$ cat src/rtl/uart_pkg.sv
// Shared UART definitions: state encoding, frame shape and default bit timing.
// Used by the receiver, the transmitter and any later UART blocks.
package uart_pkg;

   localparam int DEFAULT_CLKS_PER_BIT = 400;
   localparam int DATA_BITS            = 8;
   localparam int STOP_BITS            = 1;

   // Literals carry an ST_ prefix so they never collide with port names such as DATA.
   typedef enum logic [2:0] {
      ST_IDLE,
      ST_START,
      ST_DATA,
      ST_STOP,
      ST_BREAK
   } uart_state_e;

endpackage

$ cat src/rtl/sync_2ff.sv
// 1-bit two-flop synchronizer for asynchronous inputs; reset value is a parameter
// so idle-high lines do not look like an edge when reset is released.
module sync_2ff #(
   parameter logic RESET_VAL = 1'b1
) (
   input  logic CLK,
   input  logic RST,
   input  logic d,
   output logic q
);

   logic meta;

   // NOTE: non-blocking assignments make meta and q two distinct flops; blocking would collapse them into one.
   always_ff @(posedge CLK or negedge RST) begin
      if (!RST) begin
         meta <= RESET_VAL;
         q    <= RESET_VAL;
      end else begin
         meta <= d;
         q    <= meta;
      end
   end

endmodule

$ cat src/rtl/uart_receiver.sv
// 8N1 UART receive stage: samples the synchronized RX at mid-bit using a system-clock
// bit counter and emits one-cycle VALID / FRAME_ERR pulses.
module uart_receiver
   import uart_pkg::*;
#(
   parameter int CLKS_PER_BIT = DEFAULT_CLKS_PER_BIT
) (
   input  logic                 CLK,
   input  logic                 RST,
   input  logic                 RX,
   output logic [DATA_BITS-1:0] DATA,
   output logic                 VALID,
   output logic                 FRAME_ERR,
   output logic                 BUSY
);

   localparam int               HALF_BIT  = CLKS_PER_BIT / 2;
   localparam int               CNT_W     = $clog2(CLKS_PER_BIT);
   localparam logic [CNT_W-1:0] HALF_LAST = CNT_W'(HALF_BIT - 1);
   localparam logic [CNT_W-1:0] BIT_LAST  = CNT_W'(CLKS_PER_BIT - 1);
   localparam logic [2:0]       IDX_LAST  = 3'(DATA_BITS - 1);

   logic                 rx_s;
   uart_state_e          state;
   logic [CNT_W-1:0]     cnt;
   logic [2:0]           idx;
   logic [DATA_BITS-1:0] shreg;

   sync_2ff #(.RESET_VAL(1'b1)) u_rx_sync (
      .CLK (CLK),
      .RST (RST),
      .d   (RX),
      .q   (rx_s)
   );

   always_ff @(posedge CLK or negedge RST) begin
      if (!RST) begin
         state     <= ST_IDLE;
         cnt       <= '0;
         idx       <= '0;
         shreg     <= '0;
         DATA      <= '0;
         VALID     <= 1'b0;
         FRAME_ERR <= 1'b0;
         BUSY      <= 1'b0;
      end else begin
         // NOTE: pulse outputs default low each cycle; only the branch that fires raises them.
         VALID     <= 1'b0;
         FRAME_ERR <= 1'b0;
         case (state)
            ST_IDLE: begin
               cnt <= '0;
               if (!rx_s) begin
                  state <= ST_START;
                  BUSY  <= 1'b1;
               end
            end
            ST_START: begin
               if (cnt == HALF_LAST) begin
                  cnt <= '0;
                  idx <= '0;
                  if (rx_s) begin
                     state <= ST_IDLE;
                     BUSY  <= 1'b0;
                  end else begin
                     state <= ST_DATA;
                  end
               end else begin
                  cnt <= cnt + CNT_W'(1);
               end
            end
            ST_DATA: begin
               if (cnt == BIT_LAST) begin
                  cnt        <= '0;
                  shreg[idx] <= rx_s;
                  idx        <= idx + 3'd1;
                  if (idx == IDX_LAST) state <= ST_STOP;
               end else begin
                  cnt <= cnt + CNT_W'(1);
               end
            end
            ST_STOP: begin
               // Leaving at mid-stop-bit leaves half a bit of slack for a back-to-back start edge.
               if (cnt == BIT_LAST) begin
                  cnt <= '0;
                  if (rx_s) begin
                     DATA  <= shreg;
                     VALID <= 1'b1;
                     state <= ST_IDLE;
                     BUSY  <= 1'b0;
                  end else begin
                     FRAME_ERR <= 1'b1;
                     state     <= ST_BREAK;
                  end
               end else begin
                  cnt <= cnt + CNT_W'(1);
               end
            end
            ST_BREAK: begin
               if (rx_s) begin
                  state <= ST_IDLE;
                  BUSY  <= 1'b0;
               end
            end
            default: begin
               state <= ST_IDLE;
               BUSY  <= 1'b0;
            end
         endcase
      end
   end

endmodule

$ cat config.mk
export PLATFORM = asap7
export DESIGN_NAME = uart_receiver
export DESIGN_NICKNAME = d
export VERILOG_FILES = /design/src/rtl/uart_pkg.sv /design/src/rtl/sync_2ff.sv /design/src/rtl/uart_receiver.sv
export SDC_FILE = /design/constraint.sdc
export NUM_CORES = 1
export LEC_CHECK = 0
export ABC_CLOCK_PERIOD_IN_PS = 395
export BUFFER_PORTS_ARGS = -buffer_cell BUFx2_ASAP7_75t_R
export CAP_MARGIN = 20
export CORE_UTILIZATION = 64
export CORNER = BC
export CTS_CLUSTER_SIZE = 30
export DETAILED_ROUTE_END_ITERATION = 12
export HOLD_SLACK_MARGIN = 5.0
export PLACE_DENSITY = 0.85
export SYNTH_ARGS = -nofsm -noshare
export SYNTH_HDL_FRONTEND = slang
export SYNTH_SLANG_ARGS = --single-unit
$ cat constraint.sdc
# times in ps, capacitances in fF
create_clock -name CLK -period 395 [get_ports CLK]
set_clock_uncertainty 15 [all_clocks]
set_input_delay 79 -clock CLK [delete_from_list [all_inputs] [get_ports CLK]]
set_output_delay 79 -clock CLK [all_outputs]
set_load 3 [all_outputs]
### Word level (Yosys, flattened, before mapping)

Index checks and enable logic that the tools add are counted.

| storage, ports and cells | value |
|---|---|
| word-level logic and storage cells | 67 |
| register bits | 36 |
| input port bits | 3 |
| memories kept | 0 |
| bits in read-only memories | 0 |
| output and inout bits | 11 |
| latch bits | 0 |
| memory bits (writable) | 0 |

| cells by class | value |
|---|---|
| $lt $le $gt $ge | 2 |
| multiply operators | 0 |
| multiplexer cells | 29 |
| equality and inequality tests | 13 |
| divide/modulo/power cells | 0 |
| reduce and logical (&&, ||, !) cells | 10 |
| shift-type cells | 0 |
| $add $sub $neg | 2 |
| bitwise gates (word level) | 1 |

Operators by type and width:

| operator | number |
|---|---|
| 3-bit two-way mux | 9 |
| 9-bit case mux with 3 select lines | 1 |
| 9-bit two-way mux | 2 |
| 3-bit case mux with 5 select lines | 1 |
| 1-bit two-way mux | 11 |
| 2-bit != test (second input constant) | 5 |
| 9-bit by 1-bit adder with 9-bit output (second input constant) | 1 |
| 9-bit by 8-bit == test with 1-bit output (second input constant) | 1 |
| 9-bit == test (second input constant) | 1 |
| 8-bit bitwise mux | 1 |
| 3-bit by 2-bit == test with 1-bit output (second input constant) | 2 |
| 3-bit == test (second input constant) | 2 |
| 3-bit case mux with 2 select lines | 1 |
| 3-bit AND reduction | 2 |
| 6-bit AND reduction | 1 |
| 1-bit case mux with 5 select lines | 1 |
| 3-bit by 4-bit less-than comparator with 1-bit output (second input constant) | 1 |
| 4-bit AND reduction | 1 |
| 3-bit by 1-bit adder with 3-bit output (second input constant) | 1 |
| 1-bit demux with 3-bit select | 1 |
| 3-bit by 1-bit == test with 1-bit output (second input constant) | 1 |
| 3-bit by 1-bit >= comparator with 1-bit output (second input constant) | 1 |
| 3-bit zero test | 1 |
| 3-bit nonzero test | 1 |
| 7 further kinds | 7 |

### Logic depth before layout (Yosys ltp)

Gate-level depths: netlist (run 1).

| depth | value |
|---|---|
| word-level depth | 5 |
| mapped depth | 8 |
| depth with buffers taken out | 6 |

### Hierarchy

From an unflattened synthesis (run 1), not the netlist that was laid out.

| second synthesis, totals | value |
|---|---|
| cell total of the unflattened synthesis | 196 |
| area, all modules | 28.460 sq um |

By module, submodules not included:

| module | area an instance (sq um) | instances | cells an instance |
|---|---|---|---|
| uart_receiver | 27.512 | 1 | 191 |
| sync_2ff | 0.948 | 1 | 5 |

### Worst setup path after synthesis (run 1)

OpenSTA, ideal clock, no wires.

| path | value |
|---|---|
| path kind | register to register |
| start point | register cnt[0] |
| end point | register BUSY |
| path slack | 179.7 ps |
| required time | 364.7 ps |
| clock period less this slack | 215.3 ps |
| data arrival time | 185.0 ps |
| setup time | 15.3 ps |
| stages on the path, launching flop included | 6 |
| cells stage by stage | DFFASRHQNx1 OR4x2 OR3x4 AO21x1 OR5x1 OAI21x1 |

| on the way | value |
|---|---|
| cells in the longest elaborated chain, start to end | 3 |
| elaborated cells between the ends (all ways) | 5 |
| those cells by class | 4 x eq/ne; 1 x reduce/logical |

Ends and longest elaborated chain:

| element | line | source |
|---|---|---|
| start, declared | uart_receiver.sv:25 | `logic [CNT_W-1:0] cnt;` |
| start signal, assigned | uart_receiver.sv:69 | `cnt <= cnt + CNT_W'(1);` |
| start signal, assigned | uart_receiver.sv:79 | `cnt <= cnt + CNT_W'(1);` |
| start signal, assigned | uart_receiver.sv:96 | `cnt <= cnt + CNT_W'(1);` |
| 9-bit == test or 9-bit by 8-bit == test with 1-bit output (tied branches) | uart_receiver.sv:84, uart_receiver.sv:59 |  |
| 2-bit != test (no source line) | n/a |  |
| 4-bit AND reduction (no source line) * | n/a |  |
| end signal, assigned | uart_receiver.sv:90 | `BUSY <= 1'b0;` |
| end signal, assigned | uart_receiver.sv:102 | `BUSY <= 1'b0;` |
| end signal, assigned | uart_receiver.sv:107 | `BUSY <= 1'b0;` |
| end, declared | uart_receiver.sv:14 | `output logic BUSY` |

Mark *: on every way between the ends. The rest lies on a longest branch, timed or not.
A chain may end at the register's enable or synchronous reset.

### Worst setup path in the final report (run 1)

| path | value |
|---|---|
| start point | register state[2] |
| end point | register cnt[8] |

| on the way | value |
|---|---|
| cells in the longest elaborated chain, start to end | 3 |
| elaborated cells between the ends (all ways) | 7 |
| those cells by class | 3 x eq/ne; 1 x mux; 3 x reduce/logical |

Ends and longest elaborated chain:

| element | line | source |
|---|---|---|
| start, declared | uart_receiver.sv:24 | `uart_state_e state;` |
| start signal, assigned | uart_receiver.sv:38 | `state <= ST_IDLE;` |
| start signal, assigned | uart_receiver.sv:54 | `state <= ST_START;` |
| start signal, assigned | uart_receiver.sv:63 | `state <= ST_IDLE;` |
| 3-bit by 2-bit == test with 1-bit output | uart_receiver.sv:50 | `case (state)` |
| 2-bit OR reduction (no source line) | n/a |  |
| 9-bit case mux with 3 select lines or 3-bit nonzero test (tied branches) | n/a |  |

Parallel ways exist; a longest one is shown, timed or not.

==> reports/qor.csv, run 1 <==
stage,metric,value,unit
hold_path,hold path depth,1,
power_and_ir_drop,Int Pwr,114.9,µW
floorplanning,Die ar.,72.49,µm²
cts,Num CTS Buffers,5,
timing,fin crit period,252.7,ps
placed_design,Port Buffers,13,
power_and_ir_drop,PD cells,5384,nW/µm²
synthesis,Synth top cells by count,"DFFASRHQNx1 (36), INVx1 (23), NAND2x1 (21), AND3x1 (13)",
detailed_routing,initial drt markers,46,
synthesis,Main synth FF type,DFFASRHQNx1,
cts,"CTS clk-pin slew, worst paths",25,ps
timing,RSZ-0062 raised after global routing,no,
detailed_routing,WL per Instance,1.511,µm
detailed_routing,WL final,429,µm
synthesis,"count leader, synth",DFFASRHQNx1,
timing,upper clock frequency limit,3958,MHz
cts,CTS root buf,BUFx2,
floorplanning,CORE AREA,40.24,µm²
synthesis,Post-Synthesis Cells,188,
timing,setup violators final,0,
timing,"Slew Viols, Final",0,
cts,Post-CTS Resized,0,
cts,Clock Sinks,36,
timing,final setup TNS,0,ps
setup_path,crit path cell chain,"INVx2, OR5x1, OR3x1, OR3x1, XNOR2x1, AND2x2",
cts,Setup Buffers After CTS,0,
setup_path,Crit path top cell by count,OR3x1,
power_and_ir_drop,NetSw,52.51,µW
floorplanning,effective utilization at floorplan,67.50,%
cts,Post-CTS Hold Buffers,0,
synthesis,Yosys top cell area share,50.24,%
power_and_ir_drop,Leakage,0.01541,µW
power_and_ir_drop,Flop pwr share,48.5,%
layout,fill count,195,
detailed_routing,routed wire length on M4,43,µm
floorplanning,number of core rows,23,
synthesis,"FF+latch count, synth",36,
synthesis,Syn. warnings,1,
placed_design,gpl congestion,0.4930,
global_routing,total congestion overflow,0,
outcome,run status,"complete, no violations",
setup_path,crit end category,flop,
synthesis,Post-Syn Area per Cell,0.1445,µm²
floorplanning,IO Count,14,
layout,Final #Nets,240,
setup_path,Critical-path top delay cell,DFFASRHQNx1,
cts,CTS H-tree lvls,2,
job,Max-Cap Viols,0,
cts,maximum root-to-sink buffer count,2,
floorplanning,height of the chip,8.514,µm
global_routing,largest net degree at the start of global routing,37,
timing,final hold vios,0,
detailed_routing,drt pass-1 iters,2,
global_routing,vias in the first global route,1613,
cts,CTS tree,done,
detailed_routing,Vias,1811,
layout,Area Overhead vs Synth,14.49,%
timing,Worst-Margin Slew,118.5,ps
detailed_routing,Residual DRC,0,
layout,utilization after layout,77.28,%
setup_path,CP max FO,11,
setup_path,"Arr. time, crit path",262,ps
detailed_routing,Via-to-Cell Ratio,6.377,
global_routing,GRT Total Usage,8.016,%
power_and_ir_drop,Max VDD drop,0.002182,V
synthesis,ys async rst share,100.0,%
setup_path,Worst EP required,405,ps
floorplanning,die width,8.514,µm
layout,share of cells above drive strength 1,24.79,%
synthesis,sequential-to-total area share from yosys stat,50.24,%
setup_path,WS Path Type,flop to flop,
detailed_routing,DRT antenna net count,0,
setup_path,Startpoint Class,flop,
synthesis,Netlist cell types,30,
setup_path,worst reg2reg path depth,6,
timing,fin crit share,63.97,%
layout,Inserted Diodes,0,
setup_path,crit-path max cell delay,73,ps
detailed_routing,WL M2,148,µm
global_routing,first-pass GRT wire length,730,µm
placed_design,dpl hpwl,324,µm
synthesis,leading post-synthesis cells by cell area,"DFFASRHQNx1 (50%), NAND2x1 (6.8%), OA21x2 (4.5%), AND3x1 (4.2%), AND2x2 (3.9%)",
timing,Slew Limit Headroom,62.97,%
synthesis,synthesized cell area,27.16,µm²
power_and_ir_drop,Comb power frac,4.6,%
hold_path,worst min path class,flop to flop,
synthesis,largest area contributor in the netlist,DFFASRHQNx1,
cts,Skew-Pair Late Insertion Delay,38,ps
power_and_ir_drop,Clock Power Share,46.9,%
detailed_routing,M3 WL,225,µm
power_and_ir_drop,Sw Ratio,31.36,%
per-layer routing:
metal / GRT usage (%) / part of all wire, % / up-vias
M7: 0 / 0 / -
M4: 2.382 / 10 / 13
M6: 0 / 0 / 0
M1: - / - / 699
M5: 2.875 / 2.6 / 0
M3: 15.97 / 52 / 127
M2: 18.14 / 34 / 972
state kept, by name, summed over array words and instances (netlist names):
register and cells:
state 3, cnt 9, DATA 8, FRAME_ERR 1
u_rx_sync.meta 1, idx 3, shreg 8, VALID 1
u_rx_sync.q 1, BUSY 1
power by group through the flow:
stage	registers [µW]	clock network, µW	logic (µW)
after global routing	81.3	82.5	8.29
after detailed placement	84.0	0	7.55
final	81.3	78.5	7.69
after floorplan	83.5	0	5.02
after CTS	81.2	79.3	7.55
after global placement	84.0	0	7.46
path summary, 6_finish.rpt:
check | from | end | slack, ps
max | state[2] | cnt[8] | 142
min | u_rx_sync.meta | u_rx_sync.q | 17
max reg2reg | state[2] | cnt[8] | 142
min reg2reg | u_rx_sync.meta | u_rx_sync.q | 17
max in group asynchronous | RST | u_rx_sync.meta | 271
min in group asynchronous | RST | DATA[0] | 42
cell type report:
type | count | area [µm²] | share of cell area, %
Tie cell | 36 | 1.575 | 5.063
Clock inverter | 1 | 0.08748 | 0.2813
Tap cell | 46 | 1.341 | 4.313
Inverter | 25 | 1.123 | 3.610
Timing Repair Buffer | 13 | 0.9477 | 3.047
Sequential cell | 36 | 13.65 | 43.88
Clock buffer | 7 | 0.6124 | 1.969
Multi-Input combinational cell | 120 | 11.77 | 37.83
logic make-up after synthesis:
logic type | share of synthesized area, %
AO/OA/AOI/OAI | 13.26
XOR/XNOR | 1.825
other | 0.1610
flip-flops | 50.24
AND/OR/NAND/NOR | 28.23
buffers and inverters | 6.280
placed cells by master, fill, tap and decap left out:
master and instances:
OR4x1 3, DFFASRHQNx1 36, AND3x1 13, INVx1 23, OR5x1 4, OR4x2 1
INVx4 1, AO32x1 3, OR3x4 1, BUFx2 19, OAI21x1 3, OA22x2 1
AND5x1 3, NAND2x1 21, OR2x2 5, OA21x2 12, NOR2x1 5, AND2x2 12
INVx2 2, AO22x1 1, AO21x1 8, OA211x2 1, OR3x1 9, BUFx8 1
AND4x1 5, AOI21x1 5, XNOR2x1 1, XOR2x2 1, XNOR2x2 1, TIEHIx1 36
OR3x2 1
critical path: cells and delay by family (launching register included):
family,cells,cell delay (ps)
DFF,1,73
xor gates and xnor gates,1,10
buffers and inverters,1,21
and+or+nand+nor,4,117
per-stage QoR:
stage               area, µm²  hold WS (ps)  power, µW  cells  setup WS [ps]
floorplan               28.69         15.83      88.47    223          179.7
global placement        30.40         17.06      91.44    276          153.9
detailed placement      30.40         17.35      91.54    276          148.2
CTS                     31.10         17.45      168.1    284          143.7
global route            31.10         17.79      172.1    284          137.2
finish                  31.10         17.02      167.4    284          142.3
(Power assumes the default switching activity.)
==> run 2, diff against run 1 <==
ABC_CLOCK_PERIOD_IN_PS = 240   (was 395)
CORE_UTILIZATION = 60   (was 64)
PLACE_DENSITY = 0.81   (was 0.85)
clock period = 240 ps   (was 395 ps; I/O delays follow)
==> run 2 against run 1 <==
First-iteration DRC count is 22% lower; core utilization shrank 2.8 points; final area grew 3.9%; critical path type unchanged; largest cell class unchanged.
==> reports/qor.csv, run 2 (synthesized netlist as in run 1, its figures left out) <==
stage,metric,value,unit,change
timing,fin crit share,93.51,%,+30 points
setup_path,CP max FO,16,,+5
placed_design,placed cell area,31.42,µm²,+3.4%
timing,upper clock frequency limit,4456,MHz,+13%
detailed_routing,DRT antenna net count,0,,unchanged
timing,setup violators final,0,,unchanged
power_and_ir_drop,Leakage,0.01694,µW,+9.9%
timing,final hold vios,0,,unchanged
setup_path,Critical-path top delay cell,DFFASRHQNx1,,
layout,max reg flops,9,,unchanged
detailed_routing,WL per Instance,1.518,µm,+0.52%
floorplanning,height of the chip,8.728,µm,+2.5%
cts,Post-CTS Resized,0,,unchanged
cts,"CTS clk-pin slew, worst paths",24,ps,about the same
timing,final setup TNS,0,ps,unchanged
global_routing,GR Util M4,2.520,%,+0.14 points
power_and_ir_drop,Comb power frac,5.6,%,+1.0 points
setup_path,crit-path max cell delay,54,ps,-20 ps
cts,Clock Sinks,36,,unchanged
layout,biggest regs,"cnt: 9 flops, DATA: 8 flops, shreg: 8 flops",,
cts,Setup Buffers After CTS,0,,unchanged
floorplanning,effective utilization at floorplan,62.60,%,-4.9 points
placed_design,dpl hpwl,336.1,µm,+3.7%
timing,Worst-Margin Slew,85.69,ps,-32.80 ps
placed_design,gpl congestion,0.4984,,+1.1%
power_and_ir_drop,NetSw,84.14,µW,+60%
timing,fin crit period,224.4,ps,-28.24 ps
cts,CTS H-tree lvls,2,,unchanged
detailed_routing,Vias,1914,,+5.7%
floorplanning,number of core rows,24,,+4.3%
layout,"commonest cells after routing, fill and taps aside","DFFASRHQNx1 (36), TIEHIx1 (36), INVx1 (23)",,
layout,Final #Nets,254,,+5.8%
cts,Num CTS Buffers,5,,unchanged
detailed_routing,Residual DRC,0,,unchanged
timing,"Slew Viols, Final",0,,unchanged
global_routing,GRT Total Usage,7.695,%,-0.32 points
cts,maximum root-to-sink buffer count,2,,unchanged
power_and_ir_drop,Int Pwr,197.4,µW,+72%
cts,CTS tree,done,,
outcome,run status,"complete, no violations",,
global_routing,M3 usage,15.96,%,about the same
timing,hold_ws,12.16,ps,-4.862 ps
layout,Final Non-Filler Cells,299,,+5.3%
hold_path,worst min path class,input pin to async pin,,
setup_path,WS Path Type,flop to flop,,
floorplanning,Die ar.,76.18,µm²,+5.1%
setup_path,"Arr. time, crit path",236,ps,-27 ps
layout,most flop-heavy register,cnt,,
layout,Inserted Diodes,0,,unchanged
detailed_routing,Via-to-Cell Ratio,6.401,,+0.39%
setup_path,Worst EP required,251,ps,-154 ps
global_routing,Top Usage Layer GRT,M2,,
placed_design,Cells after DPL,289,,+4.7%
floorplanning,die width,8.728,µm,+2.5%
global_routing,M2 Use GR,16.68,%,-1.5 points
floorplanning,IO Count,14,,unchanged
power_and_ir_drop,PD cells,8716,nW/µm²,+62%
power_and_ir_drop,Flop pwr share,47.2,%,-1.3 points
setup_path,crit end category,flop,,
setup_path,crit path cell chain,"OR5x1, NOR2x1, AND3x1, BUFx3, OA21x2",,
setup_path,Startpoint Class,flop,,
setup_path,CP bufs+invs,1,,unchanged
detailed_routing,WL final,454,µm,+5.8%
floorplanning,CORE AREA,43.39,µm²,+7.8%
global_routing,total congestion overflow,0,,unchanged
timing,Slew Limit Headroom,73.22,%,+10 points
layout,share of cells above drive strength 1,28.69,%,+3.9 points
detailed_routing,initial drt markers,36,,-22%
layout,design area,32.31,µm²,+3.9%
placed_design,Port Buffers,13,,unchanged
global_routing,first-pass GRT wire length,765,µm,+4.8%
power_and_ir_drop,Clock Power Share,47.2,%,+0.3 points
power_and_ir_drop,Max VDD drop,0.002166,V,-0.74%
timing,RSZ-0062 raised after global routing,no,,
layout,Area Overhead vs Synth,18.95,%,
setup_path,Worst path top cell family by delay,simple AND/OR/NAND/NOR gates,,
job,Max-Cap Viols,0,,unchanged
global_routing,largest net degree at the start of global routing,25,,-32%
detailed_routing,drt pass-1 iters,2,,unchanged
cts,Skew-Pair Late Insertion Delay,38,ps,about the same
cts,CTS root buf,BUFx2,,
global_routing,vias in the first global route,1758,,+9.0%
power_and_ir_drop,Sw Ratio,29.88,%,-1.5 points
run 2: changes by cell type in the layout (fill, tap and decap cells not counted):
cell / change
BUFx3: +11
BUFx2: +3
BUFx12: +1
BUFx8: -1
INVx4: -1
run 2: stage by stage:
step	power (µW)	setup WS (ps)	utilization, %
floorplan	145.6	24.72	-
global placement	151.6	23.18	72.41
detailed placement	151.8	20.69	72.41
CTS	282.2	15.50	74.46
global route	290.1	10.37	74.46
finish	281.6	15.56	74.46
run 2: repair_timing:
action,CTS,global route
endpoints found under the setup margin,0,0
hold buffers,3,0
endpoints found under the hold margin,4,0
run 2: worst register-to-register path, stage by stage, from the launching register on:
cell         delay [ps]
DFFASRHQNx1          54
OR5x1                44
NOR2x1               25
AND3x1               23
BUFx3                25
OA21x2               27
run 2: final timing paths:
kind / slack (ps) / end / from / depth (start not counted)
worst max register to register: 16 / DATA[5] / cnt[7] / 5
min in group CLK: 16 / u_rx_sync.meta / RX / 3
worst max-delay path: 16 / DATA[5] / cnt[7] / 5
max in group asynchronous: 145 / cnt[0] / RST / 3
worst min-delay path: 12 / DATA[4] / RST / 2
worst min register to register: 16 / u_rx_sync.q / u_rx_sync.meta / 1
run 2: power groups by stage:
stage	logic, µW	clock network (µW)	registers, µW
final	15.7	133	133
after CTS	15.5	134	133
after global placement	14.3	0	137
after detailed placement	14.5	0	137
after global routing	16.7	141	133
after floorplan	8.25	0	137
run 2: final cells by class:
type,count,area (µm²)
Timing Repair Buffer,27,2.129
Tie cell,36,1.575
Sequential cell,36,13.65
Inverter,25,1.123
Fill cell,236,11.08
Tap cell,48,1.400
Multi-Input combinational cell,120,11.77
Clock buffer,7,0.6707
run 2: layer usage:
layer / share of wire, % / vias up / wire, µm
M7: 0 / - / 0
M6: 0 / 0 / 0
M5: 2.2 / 0 / 10
M4: 9.5 / 16 / 43
M3: 54 / 122 / 243
M2: 34 / 1051 / 156
M1: - / 725 / -
==> run 3, diff against run 2 <==
BUFFER_PORTS_ARGS = -buffer_cell BUFx4_ASAP7_75t_R   (was -buffer_cell BUFx2_ASAP7_75t_R)
==> run 3 against run 2 <==
Critical path depth is the same; sequential cell count is the same; combinational power shrank 4%; via count shrank 3.4%; critical endpoint is now BUSY.
==> reports/qor.csv, run 3 (synthesized netlist as in run 1, its figures left out) <==
stage,metric,value,unit,change
outcome,run status,"complete, no violations",,
hold_path,hold path depth,2,,
timing,post-route setup slack,13.32,ps,-2.242 ps
layout,max reg flops,9,,unchanged
timing,upper clock frequency limit,4412,MHz,-0.99%
layout,most flop-heavy register,cnt,,
floorplanning,Die ar.,76.18,µm²,unchanged
timing,fin crit share,94.45,%,+0.93 points
setup_path,Critical R2R Launch,cnt[3],,
setup_path,CP max FO,4,,-12
layout,Area Overhead vs Synth,19.75,%,
timing,final hold vios,0,,unchanged
power_and_ir_drop,PD cells,8587,nW/µm²,-1.5%
setup_path,Crit Reg-Reg Endpoint,BUSY,,
placed_design,dpl ws,19.12,ps,-1.565 ps
cts,Skew-Pair Late Insertion Delay,38,ps,about the same
floorplanning,number of core rows,24,,unchanged
layout,biggest regs,"cnt: 9 flops, DATA: 8 flops, shreg: 8 flops",,
detailed_routing,drt pass-1 iters,3,,+1
placed_design,dpl hpwl,326.2,µm,-2.9%
timing,RSZ-0062 raised after global routing,no,,
job,Max-Cap Viols,0,,unchanged
timing,"Slew Viols, Final",0,,unchanged
cts,Post-CTS Resized,0,,unchanged
floorplanning,die width,8.728,µm,unchanged
cts,Clock Sinks,36,,unchanged
layout,fill count,231,,-2.1%
setup_path,worst reg2reg path depth,5,,unchanged
layout,Sequential Area,13.65,µm²,unchanged
setup_path,crit end category,flop,,
hold_path,worst min path class,input pin to flop,,
cts,CTS tree,done,,
detailed_routing,DRT antenna net count,0,,unchanged
detailed_routing,initial drt markers,23,,-36%
hold_path,min-delay src,RX,,
setup_path,"Arr. time, crit path",236,ps,about the same
layout,share of cells above drive strength 1,28.11,%,-0.57 points
setup_path,reg-to-reg setup timing slack,13,ps,-2 ps
floorplanning,IO Count,14,,unchanged
floorplanning,height of the chip,8.728,µm,unchanged
power_and_ir_drop,Leakage,0.01738,µW,+2.6%
global_routing,first-pass GRT wire length,741,µm,-3.1%
floorplanning,CORE AREA,43.39,µm²,unchanged
power_and_ir_drop,Max VDD drop,0.001840,V,-15%
cts,maximum root-to-sink buffer count,2,,unchanged
cts,CTS H-tree lvls,2,,unchanged
global_routing,GRT Total Usage,7.485,%,-0.21 points
hold_path,Worst Hold End,u_rx_sync.meta,,
cts,Num CTS Buffers,5,,unchanged
power_and_ir_drop,Final Power,279.3,µW,-0.81%
layout,area of the multi-input gates,11.77,µm²,unchanged
timing,final setup TNS,0,ps,unchanged
layout,Final Non-Filler Cells,297,,-0.67%
timing,Worst-Margin Slew,65.38,ps,-20.30 ps
cts,CTS root buf,BUFx2,,
detailed_routing,WL per Instance,1.461,µm,-3.8%
layout,"commonest cells after routing, fill and taps aside","DFFASRHQNx1 (36), TIEHIx1 (36), INVx1 (23)",,
setup_path,Startpoint Class,flop,,
layout,Final #Nets,252,,-0.79%
global_routing,total congestion overflow,0,,unchanged
timing,setup violators final,0,,unchanged
layout,Inserted Diodes,0,,unchanged
global_routing,largest net degree at the start of global routing,37,,+48%
placed_design,Port Buffers,13,,unchanged
detailed_routing,Via-to-Cell Ratio,6.226,,-2.7%
setup_path,Worst EP required,249,ps,-2 ps
detailed_routing,Vias,1849,,-3.4%
timing,fin crit period,226.7,ps,+2.242 ps
cts,"CTS clk-pin slew, worst paths",23,ps,about the same
timing,Slew Limit Headroom,79.57,%,+6.3 points
global_routing,vias in the first global route,1676,,-4.7%
detailed_routing,Residual DRC,0,,unchanged
placed_design,gpl congestion,0.4956,,-0.56%
placed_design,Cells after DPL,288,,-0.35%
floorplanning,effective utilization at floorplan,62.60,%,unchanged
detailed_routing,WL final,434,µm,-4.4%
setup_path,WS Path Type,flop to flop,,
run 3: changes by cell type in the layout (fill, tap and decap cells not counted):
cell   change
BUFx3      -1
BUFx4     +13
BUFx2     -14
run 3: stage by stage:
| stage | instance area [µm²] | utilization, % | hold slack [ps] |
|---|---|---|---|
| 6_report | 32.53 | 74.97 | 8.881 |
| 4_1_cts | 32.53 | 74.97 | 7.966 |
| 3_5_place_dp | 31.71 | 73.08 | 16.33 |
| 2_1_floorplan | 28.69 | - | 7.208 |
| 5_1_grt | 32.53 | 74.97 | 5.844 |
| 3_3_place_gp | 31.71 | 73.08 | 16.25 |
run 3: worst max path at each step:
stage / endpoint / start / cells past startpoint / slack, ps
3_3_place_gp: BUSY / cnt[3] / 5 / 23
2_1_floorplan: BUSY / cnt[0] / 5 / 25
6_report: BUSY / cnt[3] / 5 / 13
3_5_place_dp: BUSY / cnt[3] / 5 / 19
4_1_cts: BUSY / cnt[3] / 5 / 14
5_1_grt: BUSY / cnt[3] / 5 / 8
run 3: area by class of cell:
class | count | area share, %
Tie cell | 36 | 4.841
Multi-Input combinational cell | 120 | 36.17
Tap cell | 48 | 4.303
Inverter | 25 | 3.451
Clock buffer | 7 | 2.062
Timing Repair Buffer | 25 | 7.216
Sequential cell | 36 | 41.95
run 3: what timing repair did:
| action | 4_1_cts | 5_1_grt |
|---|---|---|
| setup buffers | 0 | 0 |
| hold endpoints to repair | 2 | 0 |
| hold buffers | 2 | 0 |
run 3: critical path, cell delays in order (launching register included):
cell	delay, ps
DFFASRHQNx1	54
OR5x1	45
OR3x4	36
AO21x1	19
OR5x1	36
OAI21x1	7
run 3: power breakdown:
group	internal [µW]	switching (µW)
combinational	3.26	11.7
clock	61.4	70.0
sequential	133	0.333
run 3: per-layer routing:
layer,wire length [µm],share of wire (%),GRT usage (%)
M2,154,35,17.28
M3,221,51,15.05
M4,51,12,2.520
M5,5,1.2,1.684
M6,0,0,0
M7,0,0,0
